### src/rtl/aes_img_pkg.sv
// Shared definitions for the encrypted-image path: block geometry, sequencer
// state encoding and the byte-select helper also used by the AES core.
package aes_img_pkg;

    localparam int BLOCK_BYTES = 16;
    localparam int BLOCK_W     = 8 * BLOCK_BYTES;

    typedef logic [BLOCK_W-1:0] aes_block_t;
    typedef logic [2:0]         seq_state_t;

    localparam seq_state_t ST_IDLE  = 3'd0;
    localparam seq_state_t ST_FETCH = 3'd1;
    localparam seq_state_t ST_ISSUE = 3'd2;
    localparam seq_state_t ST_WAIT  = 3'd3;
    localparam seq_state_t ST_DRAIN = 3'd4;
    localparam seq_state_t ST_DONE  = 3'd5;

    // Byte idx of a block, byte 0 being the most significant one.
    function automatic logic [7:0] block_byte(input aes_block_t blk, input logic [3:0] idx);
        aes_block_t shifted;
        shifted = blk << {idx, 3'b000};
        return shifted[BLOCK_W-1 -: 8];
    endfunction

endpackage

### src/rtl/rom_block_fetcher.sv
// Reads 16 consecutive ROM bytes starting at base and packs them MSB-first
// into one 128-bit block; block_valid marks the cycle the last byte lands.
module rom_block_fetcher
    import aes_img_pkg::*;
#(
    parameter int ADDR_W  = 15,
    parameter int ROM_LAT = 1
) (
    input  logic              clk,
    input  logic              rst,
    input  logic              go,
    input  logic [ADDR_W-1:0] base,
    output logic [ADDR_W-1:0] rom_addr,
    input  logic [7:0]        rom_data,
    output aes_block_t        block,
    output logic              block_valid
);

    logic               issuing;
    logic [3:0]         issue_idx;
    logic [ROM_LAT-1:0] data_vld;
    logic [3:0]         cap_idx;
    logic               capture;

    // Each issued address comes back as data ROM_LAT cycles later.
    assign capture     = data_vld[ROM_LAT-1];
    assign block_valid = capture && (cap_idx == 4'd15);

    always_ff @(posedge clk) begin
        if (!rst) begin
            rom_addr  <= '0;
            issuing   <= 1'b0;
            issue_idx <= '0;
            data_vld  <= '0;
            cap_idx   <= '0;
            block     <= '0;
        end else begin
            if (go) begin
                rom_addr  <= base;
                issuing   <= 1'b1;
                issue_idx <= '0;
            end else if (issuing) begin
                if (issue_idx == 4'd15) begin
                    issuing <= 1'b0;
                end else begin
                    rom_addr  <= rom_addr + ADDR_W'(1);
                    issue_idx <= issue_idx + 4'd1;
                end
            end

            data_vld[0] <= issuing;
            for (int i = 1; i < ROM_LAT; i++) begin
                data_vld[i] <= data_vld[i-1];
            end

            if (go) begin
                cap_idx <= '0;
            end else if (capture) begin
                cap_idx <= cap_idx + 4'd1;
            end

            if (capture) begin
                block <= {block[BLOCK_W-9:0], rom_data};
            end
        end
    end

endmodule

### src/rtl/aes_block_sequencer.sv
// Moves the encrypted image ROM -> AES decryption core -> decryption frame
// memory one 16-byte block at a time, with a single block in flight.
module aes_block_sequencer
    import aes_img_pkg::*;
#(
    parameter int ADDR_W    = 15,
    parameter int NUM_BYTES = 19200,
    parameter int ROM_LAT   = 1
) (
    input  logic              clk,
    input  logic              rst,
    input  logic              start,
    output logic [ADDR_W-1:0] rom_addr,
    input  logic [7:0]        rom_data,
    output logic              aes_in_valid,
    input  logic              aes_in_ready,
    output aes_block_t        aes_in_block,
    input  logic              aes_out_valid,
    output logic              aes_out_ready,
    input  aes_block_t        aes_out_block,
    output logic [ADDR_W-1:0] mem_addr,
    output logic [7:0]        mem_din,
    output logic              mem_we,
    output logic              busy,
    output logic              done,
    output logic [ADDR_W-5:0] block_count
);

    localparam int               CNT_W    = ADDR_W - 4;
    localparam logic [ADDR_W:0]  LAST_END = (ADDR_W+1)'(NUM_BYTES);

    if (NUM_BYTES % BLOCK_BYTES != 0) begin : g_bad_num_bytes
        $error("aes_block_sequencer: NUM_BYTES must be a multiple of 16");
    end
    if (ROM_LAT < 1 || ROM_LAT > 2) begin : g_bad_rom_lat
        $error("aes_block_sequencer: ROM_LAT must be 1 or 2");
    end

    seq_state_t        state;
    logic [ADDR_W-1:0] base;
    logic [ADDR_W-1:0] next_base;
    logic [ADDR_W-1:0] fetch_base;
    logic [3:0]        drain_idx;
    aes_block_t        plain;
    logic              accept_start;
    logic              last_write;
    logic              pass_end;
    logic              fetch_go;
    logic              block_valid;

    assign next_base    = base + ADDR_W'(BLOCK_BYTES);
    assign pass_end     = ({1'b0, base} + (ADDR_W+1)'(BLOCK_BYTES)) == LAST_END;
    assign accept_start = start && (state == ST_IDLE || state == ST_DONE);
    assign last_write   = (state == ST_DRAIN) && (drain_idx == 4'd15);
    assign fetch_go     = accept_start || (last_write && !pass_end);
    assign fetch_base   = accept_start ? '0 : next_base;

    rom_block_fetcher #(
        .ADDR_W  (ADDR_W),
        .ROM_LAT (ROM_LAT)
    ) u_fetcher (
        .clk         (clk),
        .rst         (rst),
        .go          (fetch_go),
        .base        (fetch_base),
        .rom_addr    (rom_addr),
        .rom_data    (rom_data),
        .block       (aes_in_block),
        .block_valid (block_valid)
    );

    always_ff @(posedge clk) begin
        if (!rst) begin
            state       <= ST_IDLE;
            base        <= '0;
            drain_idx   <= '0;
            block_count <= '0;
        end else begin
            case (state)
                ST_IDLE, ST_DONE: begin
                    if (start) begin
                        state       <= ST_FETCH;
                        base        <= '0;
                        block_count <= '0;
                    end
                end
                ST_FETCH: begin
                    if (block_valid) state <= ST_ISSUE;
                end
                ST_ISSUE: begin
                    if (aes_in_ready) state <= ST_WAIT;
                end
                ST_WAIT: begin
                    if (aes_out_valid) begin
                        state     <= ST_DRAIN;
                        drain_idx <= '0;
                    end
                end
                ST_DRAIN: begin
                    drain_idx <= drain_idx + 4'd1;
                    if (drain_idx == 4'd15) begin
                        block_count <= block_count + CNT_W'(1);
                        base        <= next_base;
                        state       <= pass_end ? ST_DONE : ST_FETCH;
                    end
                end
                default: state <= ST_IDLE;
            endcase
        end
    end

    // NOTE: plain is pure datapath with no reset; every consumer is gated by
    // the DRAIN state, so its post-reset contents are never observed.
    always_ff @(posedge clk) begin
        if (state == ST_WAIT && aes_out_valid) begin
            plain <= aes_out_block;
        end
    end

    assign aes_in_valid  = (state == ST_ISSUE);
    assign aes_out_ready = (state == ST_WAIT);
    assign mem_we        = (state == ST_DRAIN);
    assign mem_addr      = mem_we ? base + {{(ADDR_W-4){1'b0}}, drain_idx} : '0;
    assign mem_din       = mem_we ? block_byte(plain, drain_idx) : 8'h00;
    assign busy          = (state != ST_IDLE) && (state != ST_DONE);
    assign done          = (state == ST_DONE);

endmodule

### config.mk
export PLATFORM = ihp-sg13g2
export DESIGN_NAME = aes_block_sequencer
export DESIGN_NICKNAME = d
export VERILOG_FILES = /design/src/rtl/aes_img_pkg.sv /design/src/rtl/rom_block_fetcher.sv /design/src/rtl/aes_block_sequencer.sv
export SDC_FILE = /design/constraint.sdc
export NUM_CORES = 1
export LEC_CHECK = 0
export ABC_AREA = 1
export BUFFER_PORTS_ARGS = -buffer_cell sg13g2_buf_4
export CORE_MARGIN = 17
export CORE_UTILIZATION = 55
export DETAILED_ROUTE_END_ITERATION = 8
export MAX_ROUTING_LAYER = Metal4
export PLACE_DENSITY = 0.89
export SKIP_LAST_GASP = 1
export SLEW_MARGIN = 20
export SYNTH_ARGS = -nofsm -noshare
export SYNTH_HDL_FRONTEND = slang
export SYNTH_HIERARCHICAL = 1
export SYNTH_SLANG_ARGS = --single-unit
### constraint.sdc
create_clock -name clk -period 2 [get_ports clk]
set_input_delay 0.3 -clock clk [delete_from_list [all_inputs] [get_ports clk]]
set_output_delay 0.3 -clock clk [all_outputs]
set_load 0.03 [all_outputs]
# Word-level counts from Yosys, hierarchy flattened
# Cells that the tools add are included.
totals:
  out_inout_bits: 182
  register_bits: 314
op_classes:
  bitwise: 2
  n_reduce_logical: 21
  muxes: 24
  n_eq_ne: 16
  shift: 1
  addsub: 8
op_table:
  columns: ["op", "n"]
  rows:
  - ["$shl A128 B7 Y128", 1]
  - ["$mux W15", 7]
  - ["$pmux W15 S2", 1]
  - ["$mux W11", 2]
  - ["$pmux W11 S2", 1]
  - ["$mux W3", 6]
  - ["$add A15 B5 Y16 const B", 1]
  - ["$eq A16 B15 Y1 const B", 1]
  - ["$add A15 B1 Y15 const B", 1]
  - ["$add A15 B4 Y15", 1]
  - ["$add A15 B5 Y15 const B", 1]
  - ["$pmux W3 S5", 1]
  - ["$add A4 B1 Y4 const B", 3]
  - ["$eq A4 B4 Y1 const B", 3]
  - ["$add A11 B1 Y11 const B", 1]
  - ["$mux W8", 1]
  - ["$ne A2 B2 Y1 const B", 4]
  - ["$pmux W4 S2", 1]
  - ["$eq A3 B2 Y1 const B", 2]
  - ["$eq A3 B3 Y1 const B", 2]
  - ["$logic_and A1 B1 Y1", 6]
  - ["$reduce_and A2 Y1", 3]
  - ["$reduce_bool A2 Y1", 3]
  - ["$reduce_and A5 Y1", 1]
  - ["12 further kinds", 18]

# Longest topological paths before layout
# Gate-level depths: netlist of run 1.
logic_depth:
  ltp_word: 7
  depth_mapped: 16
  depth_no_buf: 14

# By module
# Netlist of run 1, hierarchy kept.
by_module_without_submodules:
  columns: ["module", "seq_area_each_um2", "area_each_um2", "cells_each", "n_inst"]
  rows:
  - ["aes_block_sequencer", 7691.2, 13711.7, 691, 1]
  - ["rom_block_fetcher", 7495.3, 11688.1, 649, 1]

# Least setup slack after synthesis of run 1
# No wires, ideal clock.
synth_path:
  kind: "register -> register"
  start: "register base[4]"
  end: "register u_fetcher.rom_addr[4]"
  t_required_ps: 1876
  stages_incl_launch_ff: 16
  period_less_slack_ps: 1525
  setup_ps: 124
  arrival_ps: 1401
  path_buffers: 2
  path_slack_ps: 475
  cell_sequence: "dfrbpq_1 buf_8 nand3_1 nor2_2 nand2_2 nand2_1 nand2_1 nor2_2 nand3_1 a21o_1 buf_4 nor2_2 inv_1 nor3_1 a221oi_1 nor2_1"
synth_via:
  elab_chain_cells: 7
  word_cells_on_any_way: 11
synth_rtl:
  columns: ["item", "line", "source"]
  rows:
  - ["start, declared", "aes_block_sequencer.sv:40", "logic [ADDR_W-1:0] base;"]
  - ["start signal, assigned", "aes_block_sequencer.sv:103", "base <= next_base;"]
  - ["$add A15 B5 Y16 *", "aes_block_sequencer.sv:52", "assign pass_end = ({1'b0, base} + (ADDR_W+1)'(BLOCK_BYTES)) == LAST_END;"]
  - ["$eq A16 B15 Y1 *", "aes_block_sequencer.sv:52", null]
  - ["$logic_not A1 Y1 *", "aes_block_sequencer.sv:55", "assign fetch_go = accept_start || (last_write && !pass_end);"]
  - ["$logic_and A1 B1 Y1 *", "aes_block_sequencer.sv:55", null]
  - ["$logic_or A1 B1 Y1 *", "aes_block_sequencer.sv:55", null]
  - ["named net fetch_go", "aes_block_sequencer.sv:48", "logic fetch_go;"]
  - ["$ne A2 B2 Y1 (no line) / $reduce_bool A2 Y1 (equally long branches)", null, null]
  - ["$reduce_and A2 Y1 (no line)", null, null]
  - ["end signal, assigned", "rom_block_fetcher.sv:39", "rom_addr <= base;"]
  - ["end signal, assigned", "rom_block_fetcher.sv:46", "rom_addr <= rom_addr + ADDR_W'(1);"]
  - ["end, declared", "rom_block_fetcher.sv:13", "output logic [ADDR_W-1:0] rom_addr,"]
# The timed path passes the listed nets; every way through them passes the cells marked *.
# A chain may end at the register's enable or synchronous reset.

# Worst setup path in the final report of run 1
layout_path:
  start: "register base[4]"
  end: "register u_fetcher.rom_addr[3]"
# Same word-level chain as after synthesis.

==> impl_metrics.sql, run 1 <==
INSERT INTO impl_metrics (metric_group, metric, value, unit) VALUES
('status', 'status', 'complete, no violations', ''),
('critical_path', 'critical_path_required', '2.18', 'ns'),
('routing', 'drt_wl_total', '62.4', 'mm'),
('placement', 'gp_congestion', '0.744', ''),
('cells_and_area', 'area_growth_syn_to_layout', '36.1', '%'),
('routing', 'wl_metal4', '3.25', 'mm'),
('critical_path', 'end_kind', 'flip-flop', ''),
('global_route', 'grt_first_pass_wirelength', '93.8', 'mm'),
('synth', 'largest_family_of_logic_cells_by_synthesized_area', 'compound AO/OA/AOI/OAI gates', ''),
('routing', 'drc_errors', '0', ''),
('timing', 'finClkSkew', '0.00585', 'ns'),
('global_route', 'global_route.overflow_total', '0', ''),
('timing', 'relSlewSlack', '86.1', '%'),
('placement', 'place_worst_setup_slack', '0.0566', 'ns'),
('die', 'core_area', '45400', 'um2'),
('min_path', 'worst_min_path_start', 'aes_out_block[118]', ''),
('synth', 'synth_seq_area_share', '59.8', '%'),
('die', 'placement_rows', '56', ''),
('clock_tree', 'max-clock-path-buffers', '3', ''),
('routing', 'vias', '12200', ''),
('placement', 'io_buffers', '322', ''),
('timing', 'final-hold-violation-count', '0', ''),
('cells_and_area', 'layout-drive-gt1-share', '20.6', '%'),
('power_and_ir_drop', 'share_clk_of_total_power', '24.6', '%'),
('die', 'initial_core_util', '55.9', '%'),
('synth', 'netlist_top_cells_area', 'sg13g2_dfrbpq_1 60%, sg13g2_mux2_1 9.1%, sg13g2_a21oi_1 6.1%', ''),
('critical_path', 'timing.critical_path.from_type', 'flip-flop', ''),
('critical_path', 'timing.setup.critical_path_class', 'reg -> reg', ''),
('power_and_ir_drop', 'total_leakage_power', '0.986', 'uW'),
('global_route', 'grt_antenna_before_repair', '0', ''),
('cells_and_area', 'num_antenna_cells', '0', ''),
('timing', 'achievable-frequency', '537', 'MHz'),
('routing', 'drt-initial-drc-count', '1149', ''),
('critical_path', 'path_max_fanout', '8', ''),
('clock_tree', 'clkLatencyLatePin', '0.31', 'ns'),
('routing', 'route.layer.metal2.wl', '32.0', 'mm'),
('clock_tree', 'tritoncts.num_buffers', '48', ''),
('timing', 'final_cycle_utilization_of_the_critical_path', '93.2', '%'),
('critical_path', 'setup.reg_to_reg.worst_slack', '0.14', 'ns'),
('global_route', 'grt_pass1_vias', '12400', ''),
('synth', 'post_synth_xor_area_fraction', '0.571', '%'),
('die', 'die_span_in_x', '249', 'um'),
('synth', 'synthMuxAreaShare', '9.14', '%'),
('timing', 'finalCriticalPeriod', '1.86', 'ns'),
('critical_path', 'crit_arrival', '2.04', 'ns'),
('synth', 'synth_cell_type_count', '35', ''),
('placement', 'dp.final_hpwl', '48.2', 'mm'),
('timing', 'worst-slew-pin-transition', '0.349', 'ns'),
('power_and_ir_drop', 'worst_ir_drop_vdd', '0.0104', 'V'),
('flow_run', 'max-cap-violations', '0', ''),
('die', 'i_o_pins', '323', ''),
('power_and_ir_drop', 'swShare', '22.5', '%'),
('routing', 'post_drt_via_cell_ratio', '5.89', ''),
('timing', 'drv_fanout', '0', ''),
('timing', 'timing.final.ws_setup', '0.137', 'ns'),
('global_route', 'grt_max_degree', '9', ''),
('timing', 'setup_repair_after_global_routing_missed_its_margin', 'no', ''),
('critical_path', 'worst_path_dominant_cell_family', 'simple AND/OR/NAND/NOR gates', ''),
('global_route', 'global_routing_usage_summed_across_all_routing_layers', '18.0', '%'),
('die', 'tapcell.inserted', '0', ''),
('synth', 'fraction_of_the_mapped_netlist_area_in_compound_gates', '13.9', '%'),
('synth', 'ys.warnings.count', '4', ''),
('clock_tree', 'htree_num_levels', '3', ''),
('critical_path', 'crit_slowest_cell', 'sg13g2_dfrbpq_1', ''),
('cells_and_area', 'final_design_area_excluding_fillers', '34600', 'um2'),
('power_and_ir_drop', 'total_power_per_unit_cell_area', '588', 'nW/um2'),
('clock_tree', 'clkTransAtPathRegs', '0.03', 'ns'),
('routing', 'metal3_wirelength', '27.1', 'mm'),
('routing', 'wl_per_cell', '30.0', 'um'),
('timing', 'setup_viol_count_final', '0', ''),
('clock_tree', 'cts-root-buf', 'sg13g2_buf_8', '');
## worst paths after layout
path	endpoint	cells after the start
setup / recovery	u_fetcher/rom_addr[3]	12
setup reg to reg	u_fetcher/rom_addr[3]	12
hold / removal	plain[118]	2
hold reg to reg	u_fetcher/capture	2
## power by group through the flow
stage	sequential [uW]	combinational, uW	clock, uW
after floorplan	11700	2000	0
after global placement	11600	3490	0
after detailed placement	11700	3620	0
after CTS	11600	3690	5010
after global routing	11800	4020	5220
final	11600	3740	5000
## synth_stat cells, types with 9 or more instances
library cell and number:
sg13g2_inv_1 121, sg13g2_nand3_1 39, sg13g2_mux2_1 128, sg13g2_dfrbpq_1 310, sg13g2_buf_2 10, sg13g2_nor2_2 10, sg13g2_buf_4 11, sg13g2_nor3_1 19
sg13g2_nand2_1 96, sg13g2_o21ai_1 149, sg13g2_nor2_1 56, sg13g2_a21oi_1 172, sg13g2_buf_1 63, sg13g2_a22oi_1 47, sg13g2_nand2_2 11, sg13g2_nand4_1 30
sg13g2_nor3_2 9
## registers in the layout, indices dropped and copies added (netlist names)
| register | cells |
|---|---|
| u_fetcher/capture | 1 |
| block_count | 11 |
| u_fetcher/issue_idx | 4 |
| u_fetcher/block | 128 |
| drain_idx | 4 |
| u_fetcher/cap_idx | 4 |
| state | 3 |
| u_fetcher/rom_addr | 15 |
| u_fetcher/issuing | 1 |
| plain | 128 |
| base | 11 |
## metal layers
layer   track usage [%]  share of wire [%]
Metal3             19.8                 43
Metal2             33.1                 51
Metal4            0.735                5.2
Metal5                -                  0
## layout by cell type, fill, tap and decap left out, drive strengths merged
master / netlist / final
nand2b: 5 / 5
nor2: 66 / 66
nor2b: 12 / 12
nand3b: 4 / 4
nor3: 28 / 28
a21o: 1 / 1
tielo: 1 / 4
nand4: 30 / 30
mux2: 128 / 128
a21oi: 173 / 173
nand2: 107 / 107
dfrbpq: 310 / 310
a22oi: 47 / 47
and3: 2 / 2
buf: 91 / 516
xor2: 3 / 3
and2: 4 / 4
a221oi: 5 / 5
nand3: 39 / 39
inv: 125 / 126
o21ai: 149 / 149
xnor2: 7 / 7
tiehi: 2 / 310
## metrics by stage
stage               total power (uW)  util (%)  cells  hold slack [ns]
finish                         20400      76.1   2076            0.185
floorplan                      13700         -   1651            0.268
global route                   21000      76.1   2076            0.144
CTS                            20300      76.1   2075            0.158
global placement               15100      71.6   2025            0.287
detailed placement             15300      71.6   2025            0.297
## worst reg2reg max path, stage delays in order, from the launching register on
cell	delay, ns
sg13g2_dfrbpq_1	0.26
sg13g2_nand3_1	0.16
sg13g2_buf_1	0.11
sg13g2_nor2_1	0.13
sg13g2_nand4_1	0.14
sg13g2_nor2_2	0.09
sg13g2_nand3_1	0.08
sg13g2_a21o_1	0.22
sg13g2_nor2_2	0.18
sg13g2_inv_1	0.12
sg13g2_nor3_1	0.11
sg13g2_a221oi_1	0.07
sg13g2_nor2_1	0.07
## timing repair
item | 4_1_cts | 5_1_grt
setup endpoints to repair | 2 | 25
resized for setup | 2 | 10
setup buffers | 0 | 1
pin swaps | 0 | 1
## area by class of cell
cell class | instances | area [um2]
clock buffers | 49 | 2030
inverters | 125 | 706
tie cells | 314 | 2280
multi-input cells | 810 | 8610
clock inverters | 1 | 7.26
fillers | 1704 | 10800
repair buffers | 467 | 5760
flip-flops and latches | 310 | 15200
## cells by family after synthesis
kind of cell / count (synthesis)
other: 3
AOI/OAI and AO/OA: 375
xor gates and xnor gates: 10
DFF: 310
muxes: 128
buffers and inverters: 217
and+or+nand+nor: 297
(Power assumes the default switching activity.)
==> run 2: changes to the inputs <==
--- a/config.mk
+++ b/config.mk
@@ -5,8 +5,8 @@
 export SDC_FILE = /design/constraint.sdc
 export NUM_CORES = 1
 export LEC_CHECK = 0
-export ABC_AREA = 1
 export BUFFER_PORTS_ARGS = -buffer_cell sg13g2_buf_4
+export CORE_ASPECT_RATIO = 1.4
 export CORE_MARGIN = 17
 export CORE_UTILIZATION = 55
 export DETAILED_ROUTE_END_ITERATION = 8
==> impl_metrics.sql, run 2 <==
INSERT INTO impl_metrics (metric_group, metric, value, unit) VALUES
('cells_and_area', 'final_design_area_excluding_fillers', '35400', 'um2'),
('die', 'placement_rows', '68', ''),
('synth', 'synth_cell_type_count', '34', ''),
('synth', 'yosys.cell_count.top_type', 'sg13g2_dfrbpq_1', ''),
('global_route', 'global_route.overflow_total', '0', ''),
('timing', 'final_cycle_utilization_of_the_critical_path', '94.7', '%'),
('die', 'die_span_in_x', '219', 'um'),
('clock_tree', 'cts_setup_buffers', '0', ''),
('power_and_ir_drop', 'total_leakage_power', '1.06', 'uW'),
('synth', 'synthesis.instances', '1287', ''),
('synth', 'ys.warnings.count', '4', ''),
('routing', 'firstDrtPassIters', '5', ''),
('cells_and_area', 'num_antenna_cells', '0', ''),
('timing', 'timing.final.ws_setup', '0.105', 'ns'),
('power_and_ir_drop', 'worst_ir_drop_vdd', '0.00663', 'V'),
('cells_and_area', 'fill_cells', '1811', ''),
('timing', 'achievable-frequency', '528', 'MHz'),
('synth', 'synthFlopType', 'sg13g2_dfrbpq_1', ''),
('routing', 'wl_metal4', '2.89', 'mm'),
('min_path', 'timing.hold.worst.class', 'in -> reg', ''),
('cells_and_area', 'ff_latch_area', '15200', 'um2'),
('routing', 'drt_wl_total', '59.7', 'mm'),
('die', 'die_footprint', '64400', 'um2'),
('synth', 'fraction_of_the_mapped_netlist_area_in_compound_gates', '7.56', '%'),
('synth', 'syn-cell-area', '26500', 'um2'),
('synth', 'yosys.area.top_type_share', '57.3', '%'),
('timing', 'final-hold-violation-count', '0', ''),
('timing', 'finalCriticalPeriod', '1.89', 'ns'),
('routing', 'vias', '11400', ''),
('placement', 'io_buffers', '322', ''),
('timing', 'totalNegativeSetupSlack', '0', 'ns'),
('routing', 'post_drt_via_cell_ratio', '5.70', ''),
('die', 'i_o_pins', '323', ''),
('flow_run', 'max-cap-violations', '0', ''),
('placement', 'placed_cell_area', '33400', 'um2'),
('critical_path', 'r2r_start', 'state[2]', ''),
('cells_and_area', 'multi_input_area', '10100', 'um2'),
('synth', 'netlist_top_cells_area', 'sg13g2_dfrbpq_1 57%, sg13g2_mux2_1 8.9%, sg13g2_a21oi_1 6.0%', ''),
('die', 'tapcell.inserted', '0', ''),
('status', 'status', 'complete, no violations', ''),
('routing', 'drc_errors', '0', ''),
('synth', 'synth_simple_gate_area_share', '14.0', '%'),
('timing', 'setup_viol_count_final', '0', ''),
('cells_and_area', 'layout-drive-gt1-share', '20.2', '%'),
('die', 'core_area', '47500', 'um2'),
('critical_path', 'path_max_fanout', '6', ''),
('global_route', 'global_routing_usage_summed_across_all_routing_layers', '16.8', '%'),
('global_route', 'grt_antenna_before_repair', '0', ''),
('power_and_ir_drop', 'total_power', '14400', 'uW'),
('cells_and_area', 'area_growth_syn_to_layout', '33.8', '%'),
('cells_and_area', 'fin_nets', '2144', ''),
('clock_tree', 'max-clock-path-buffers', '3', ''),
('clock_tree', 'clkLatencyLatePin', '0.31', 'ns'),
('synth', 'synth_seq_area_share', '57.3', '%'),
('critical_path', 'timing.critical_path.from_type', 'flip-flop', ''),
('placement', 'dp.final_hpwl', '46.7', 'mm'),
('clock_tree', 'tritoncts.num_buffers', '48', ''),
('clock_tree', 'cts-root-buf', 'sg13g2_buf_8', ''),
('timing', 'relSlewSlack', '75.2', '%'),
('clock_tree', 'cts.sink_count', '310', ''),
('critical_path', 'critical_path_required', '1.70', 'ns'),
('routing', 'ant_nets', '0', ''),
('min_path', 'worst_min_path_start', 'rom_data[4]', ''),
('critical_path', 'timing.setup.critical_path_class', 'reg -> out', ''),
('placement', 'place_worst_setup_slack', '0.162', 'ns'),
('synth', 'synthesis.area_per_instance', '20.6', 'um2'),
('routing', 'wl_per_cell', '29.8', 'um'),
('global_route', 'grt_pass1_vias', '11800', ''),
('timing', 'slew_viol_final', '0', ''),
('clock_tree', 'tritoncts_clock_tree', 'done', ''),
('global_route', 'grt_max_degree', '9', ''),
('cells_and_area', 'final_common_cell', 'sg13g2_buf_4', ''),
('critical_path', 'startpoint', 'drain_idx[1]', ''),
('synth', 'synthMuxAreaShare', '14.5', '%'),
('routing', 'route.layer.metal2.wl', '32.3', 'mm'),
('synth', 'yosys-top-cells-count', '310 x sg13g2_dfrbpq_1, 176 x sg13g2_a21oi_1, 145 x sg13g2_nand2_1', ''),
('critical_path', 'end_kind', 'primary output', ''),
('timing', 'drv_fanout', '0', ''),
('clock_tree', 'holdBufCountCts', '0', ''),
('power_and_ir_drop', 'total_power_per_unit_cell_area', '407', 'nW/um2'),
('critical_path', 'crit_arrival', '1.59', 'ns'),
('global_route', 'grt_first_pass_wirelength', '89.3', 'mm'),
('synth', 'synth_largest_area_cell', 'sg13g2_dfrbpq_1', ''),
('die', 'initial_core_util', '55.8', '%'),
('routing', 'metal3_wirelength', '24.6', 'mm'),
('cells_and_area', 'most-common-layout-cells', '330 x sg13g2_buf_4, 310 x sg13g2_dfrbpq_1, 310 x sg13g2_tiehi, 176 x sg13g2_a21oi_1, 145 x sg13g2_nand2_1', ''),
('cells_and_area', 'registers_with_the_most_flip_flops', 'plain: 128 flops, u_fetcher/block: 128 flops, u_fetcher/rom_addr: 15 flops', ''),
('synth', 'largest_family_of_logic_cells_by_synthesized_area', 'multiplexers', ''),
('timing', 'worst-slew-pin-transition', '0.621', 'ns'),
('routing', 'drt-initial-drc-count', '759', ''),
('clock_tree', 'clkTransAtPathRegs', '0.03', 'ns'),
('timing', 'setup_repair_after_global_routing_missed_its_margin', 'no', ''),
('die', 'die_y', '294', 'um'),
('synth', 'post_synth_xor_area_fraction', '2.03', '%'),
('placement', 'gp_congestion', '0.716', ''),
('clock_tree', 'htree_num_levels', '3', ''),
('synth', 'yosys_register_bits', '310', ''),
('timing', 'finClkSkew', '0.00703', 'ns');
## run 2: cell count changes in the layout (fill, tap and decap cells not counted), sizes merged, moves of 22 or more
cell	before	now
inv	126	14
nor2	66	44
o21ai	149	36
and2	4	34
a22oi	47	0
nand2b	5	134
nand2	107	145
mux4	0	39
## run 2: worst max-delay path, stage by stage (launching register included)
cell and delay (ns):
sg13g2_dfrbpq_1 0.23, sg13g2_buf_2 0.16, sg13g2_buf_2 0.17, sg13g2_mux4_1 0.27
sg13g2_mux4_1 0.23, sg13g2_and2_1 0.12, sg13g2_buf_4 0.10
## run 2: final timing paths
kind                           to  slack [ns]  cells after the start
max reg2reg            plain[122]        0.13                      7
min            u_fetcher/block[4]        0.18                      3
max                    mem_din[2]        0.11                      6
min reg2reg  u_fetcher/block[125]        0.31                      2
## run 2: what timing repair did
item / in CTS / in global routing
gates resized for setup: 3 / 9
endpoints found under the setup margin: 6 / 16
endpoints found under the hold margin: 0 / 0
gates cloned: 0 / 0
## run 2: cell type report
cell class | count | area share, %
Clock buffer | 49 | 5.72
Clock inverter | 1 | 0.0205
Inverter | 13 | 0.205
Multi-Input combinational cell | 856 | 28.5
Sequential cell | 310 | 42.9
Tie cell | 314 | 6.43
Timing Repair Buffer | 460 | 16.3
## run 2: where the power goes
part / switching, uW / internal (uW)
clock: 1720 / 3230
combinational: 315 / 364
sequential: 110 / 8680
total: 2140 / 12300
## run 2: layer usage
metal	global-route usage, %	part of all wire, %	up-vias
Metal5	-	0	-
Metal4	1.10	4.8	0
Metal3	17.3	41	355
Metal2	31.8	54	5232
Metal1	-	-	5834
## run 2: cells by family (layout without fill, tap and decap cells)
logic type             after synthesis  in the layout
AO/OA/AOI/OAI                      218            218
AND/OR/NAND/NOR                    432            432
other                                3            314
XOR/XNOR                            37             37
multiplexers                       169            169
buffers and inverters              118            523
flip-flops                         310            310
## run 2: metrics by stage
step                hold WS [ns]  utilization [%]  std cells
global placement           0.286             70.2       1952
CTS                        0.140             74.5       2003
finish                     0.176             74.6       2003
global route               0.136             74.6       2003
detailed placement         0.302             70.3       1953
floorplan                  0.281                -       1598
==> run 3: changes to the inputs <==
--- a/config.mk
+++ b/config.mk
@@ -12,6 +12,7 @@
 export DETAILED_ROUTE_END_ITERATION = 8
 export MAX_ROUTING_LAYER = Metal4
 export PLACE_DENSITY = 0.89
+export RECOVER_POWER = 50
 export SKIP_LAST_GASP = 1
 export SLEW_MARGIN = 20
 export SYNTH_ARGS = -nofsm -noshare
==> impl_metrics.sql, run 3 (synthesis gave the netlist of run 2 again) <==
INSERT INTO impl_metrics (metric_group, metric, value, unit) VALUES
('critical_path', 'timing.setup.critical_path_class', 'reg -> out', ''),
('critical_path', 'path_max_fanout', '6', ''),
('critical_path', 'setup.reg_to_reg.worst_slack', '0.12', 'ns'),
('timing', 'final_cycle_utilization_of_the_critical_path', '94.8', '%'),
('timing', 'finalCriticalPeriod', '1.90', 'ns'),
('routing', 'drt-initial-drc-count', '782', ''),
('critical_path', 'crit_arrival', '1.60', 'ns'),
('cells_and_area', 'fill_cells', '1938', ''),
('clock_tree', 'clkTransAtPathRegs', '0.03', 'ns'),
('power_and_ir_drop', 'power_frac_seq', '61.0', '%'),
('die', 'die_span_in_x', '219', 'um'),
('flow_run', 'max-cap-violations', '0', ''),
('routing', 'ant_nets', '0', ''),
('critical_path', 'critical_path_required', '1.70', 'ns'),
('clock_tree', 'tritoncts.num_buffers', '48', ''),
('die', 'die_footprint', '64400', 'um2'),
('cells_and_area', 'layout-drive-gt1-share', '12.5', '%'),
('routing', 'vias', '11500', ''),
('die', 'initial_core_util', '55.8', '%'),
('clock_tree', 'max-clock-path-buffers', '3', ''),
('timing', 'drv_fanout', '0', ''),
('die', 'placement_rows', '68', ''),
('timing', 'worst-slew-pin-transition', '0.626', 'ns'),
('timing', 'achievable-frequency', '527', 'MHz'),
('power_and_ir_drop', 'total_leakage_power', '1.08', 'uW'),
('global_route', 'grt_first_pass_wirelength', '89.3', 'mm'),
('critical_path', 'timing.critical_path.from_type', 'flip-flop', ''),
('critical_path', 'worstReg2RegEnd', 'plain[122]', ''),
('cells_and_area', 'multi_input_area', '10100', 'um2'),
('die', 'tapcell.inserted', '0', ''),
('clock_tree', 'htree_num_levels', '3', ''),
('timing', 'setup_repair_after_global_routing_missed_its_margin', 'no', ''),
('min_path', 'worst_min_path_start', 'rom_data[4]', ''),
('routing', 'firstDrtPassIters', '5', ''),
('power_and_ir_drop', 'swShare', '14.9', '%'),
('timing', 'finClkSkew', '0.00940', 'ns'),
('cells_and_area', 'registers_with_the_most_flip_flops', 'plain: 128 flops, u_fetcher/block: 128 flops, u_fetcher/rom_addr: 15 flops', ''),
('timing', 'final-hold-violation-count', '0', ''),
('min_path', 'timing.hold.worst_path_depth', '3', ''),
('global_route', 'grt_antenna_before_repair', '0', ''),
('clock_tree', 'holdBufCountCts', '0', ''),
('placement', 'dp.final_hpwl', '46.7', 'mm'),
('global_route', 'grt_pass1_vias', '11800', ''),
('cells_and_area', 'ff_latch_area', '15200', 'um2'),
('die', 'core_area', '47500', 'um2'),
('global_route', 'grt_max_degree', '9', ''),
('status', 'status', 'complete, no violations', ''),
('cells_and_area', 'num_antenna_cells', '0', ''),
('power_and_ir_drop', 'worst_ir_drop_vdd', '0.00772', 'V'),
('power_and_ir_drop', 'share_clk_of_total_power', '34.4', '%'),
('clock_tree', 'cts-root-buf', 'sg13g2_buf_8', ''),
('routing', 'wl_per_cell', '29.7', 'um'),
('die', 'die_y', '294', 'um'),
('power_and_ir_drop', 'power.share.combinational', '4.6', '%'),
('min_path', 'holdPathEnd', 'u_fetcher/block[4]', ''),
('power_and_ir_drop', 'p_int', '12300', 'uW'),
('clock_tree', 'tritoncts_clock_tree', 'done', ''),
('cells_and_area', 'area_growth_syn_to_layout', '29.6', '%'),
('die', 'i_o_pins', '323', ''),
('cells_and_area', 'most-common-layout-cells', '310 x sg13g2_dfrbpq_1, 310 x sg13g2_tiehi, 265 x sg13g2_buf_1, 176 x sg13g2_a21oi_1, 175 x sg13g2_buf_4', ''),
('clock_tree', 'cts.sink_count', '310', ''),
('global_route', 'global_route.overflow_total', '0', ''),
('routing', 'drt_wl_total', '59.6', 'mm'),
('cells_and_area', 'finish.utilization', '72.2', '%'),
('min_path', 'timing.hold.worst.class', 'in -> reg', ''),
('timing', 'slew_viol_final', '0', ''),
('critical_path', 'worst-r2r-cell-count', '7', ''),
('timing', 'relSlewSlack', '75.0', '%'),
('power_and_ir_drop', 'total_power_per_unit_cell_area', '420', 'nW/um2'),
('global_route', 'global_routing_usage_summed_across_all_routing_layers', '16.8', '%'),
('routing', 'drc_errors', '0', ''),
('clock_tree', 'cts_setup_buffers', '0', ''),
('power_and_ir_drop', 'power_switching', '2150', 'uW'),
('clock_tree', 'clkLatencyLatePin', '0.31', 'ns'),
('critical_path', 'r2r_start', 'state[2]', ''),
('timing', 'totalNegativeSetupSlack', '0', 'ns'),
('routing', 'post_drt_via_cell_ratio', '5.76', ''),
('cells_and_area', 'fin_nets', '2144', ''),
('placement', 'io_buffers', '322', ''),
('placement', 'gp_congestion', '0.716', ''),
('critical_path', 'end_kind', 'primary output', ''),
('timing', 'setup_viol_count_final', '0', '');
run 3: changes by cell type in the layout (fill, tap and decap cells not counted):
cell and delta:
sg13g2_buf_4 -155, sg13g2_buf_1 +155
run 3: through the flow:
stage	cells	instance area [um2]	setup WS [ns]	hold slack, ns	power, uW
after detailed placement	1953	33400	0.162	0.302	9500
after global placement	1952	33400	0.329	0.286	9480
final	2003	34300	0.103	0.175	14400
after floorplan	1598	28700	0.494	0.281	9180
after global routing	2003	34300	0.00469	0.136	14700
after CTS	2003	35400	0.00392	0.140	14400
run 3: final cells by class:
class | instances | share of cell area [%]
Sequential cell | 310 | 44.3
Multi-Input combinational cell | 856 | 29.4
Timing Repair Buffer | 460 | 13.5
Tie cell | 314 | 6.64
Clock buffer | 49 | 5.91
Inverter | 13 | 0.212
Clock inverter | 1 | 0.0212
run 3: worst max path at each step:
stage                            start                     end  cells past startpoint
after floorplan                base[4]  u_fetcher/issue_idx[2]                     10
after global placement    drain_idx[0]              mem_din[6]                      7
after detailed placement      state[2]              plain[114]                      7
after CTS                 drain_idx[0]              mem_din[7]                      6
after global routing      drain_idx[0]              mem_din[3]                      7
final                     drain_idx[1]              mem_din[2]                      6
run 3: critical path, stage by stage, from the launching register on:
cell	delay, ns
sg13g2_dfrbpq_1	0.23
sg13g2_buf_2	0.16
sg13g2_buf_2	0.17
sg13g2_mux4_1	0.27
sg13g2_mux4_1	0.23
sg13g2_and2_1	0.12
sg13g2_buf_4	0.10
run 3: timing repair:
action / 4_1_cts / 5_1_grt
gates resized for setup: 3 / 9
pin swaps: 0 / 0
setup endpoints to repair: 6 / 16
endpoints found under the hold margin: 0 / 0
run 3: power groups by stage:
stage	Combinational [uW]	Sequential (uW)	Clock, uW
2_1_floorplan	362	8820	0
3_3_place_gp	632	8850	0
3_5_place_dp	649	8850	0
4_1_cts	658	8790	4980
5_1_grt	715	8800	5210
6_report	661	8780	4950
run 3: routing by layer:
layer | global-route usage [%] | up-vias | routed length [um]
Metal4 | 1.10 | 0 | 2740
Metal2 | 31.8 | 5326 | 32400
Metal5 | - | - | 0
Metal1 | - | 5831 | -
Metal3 | 17.3 | 372 | 24500
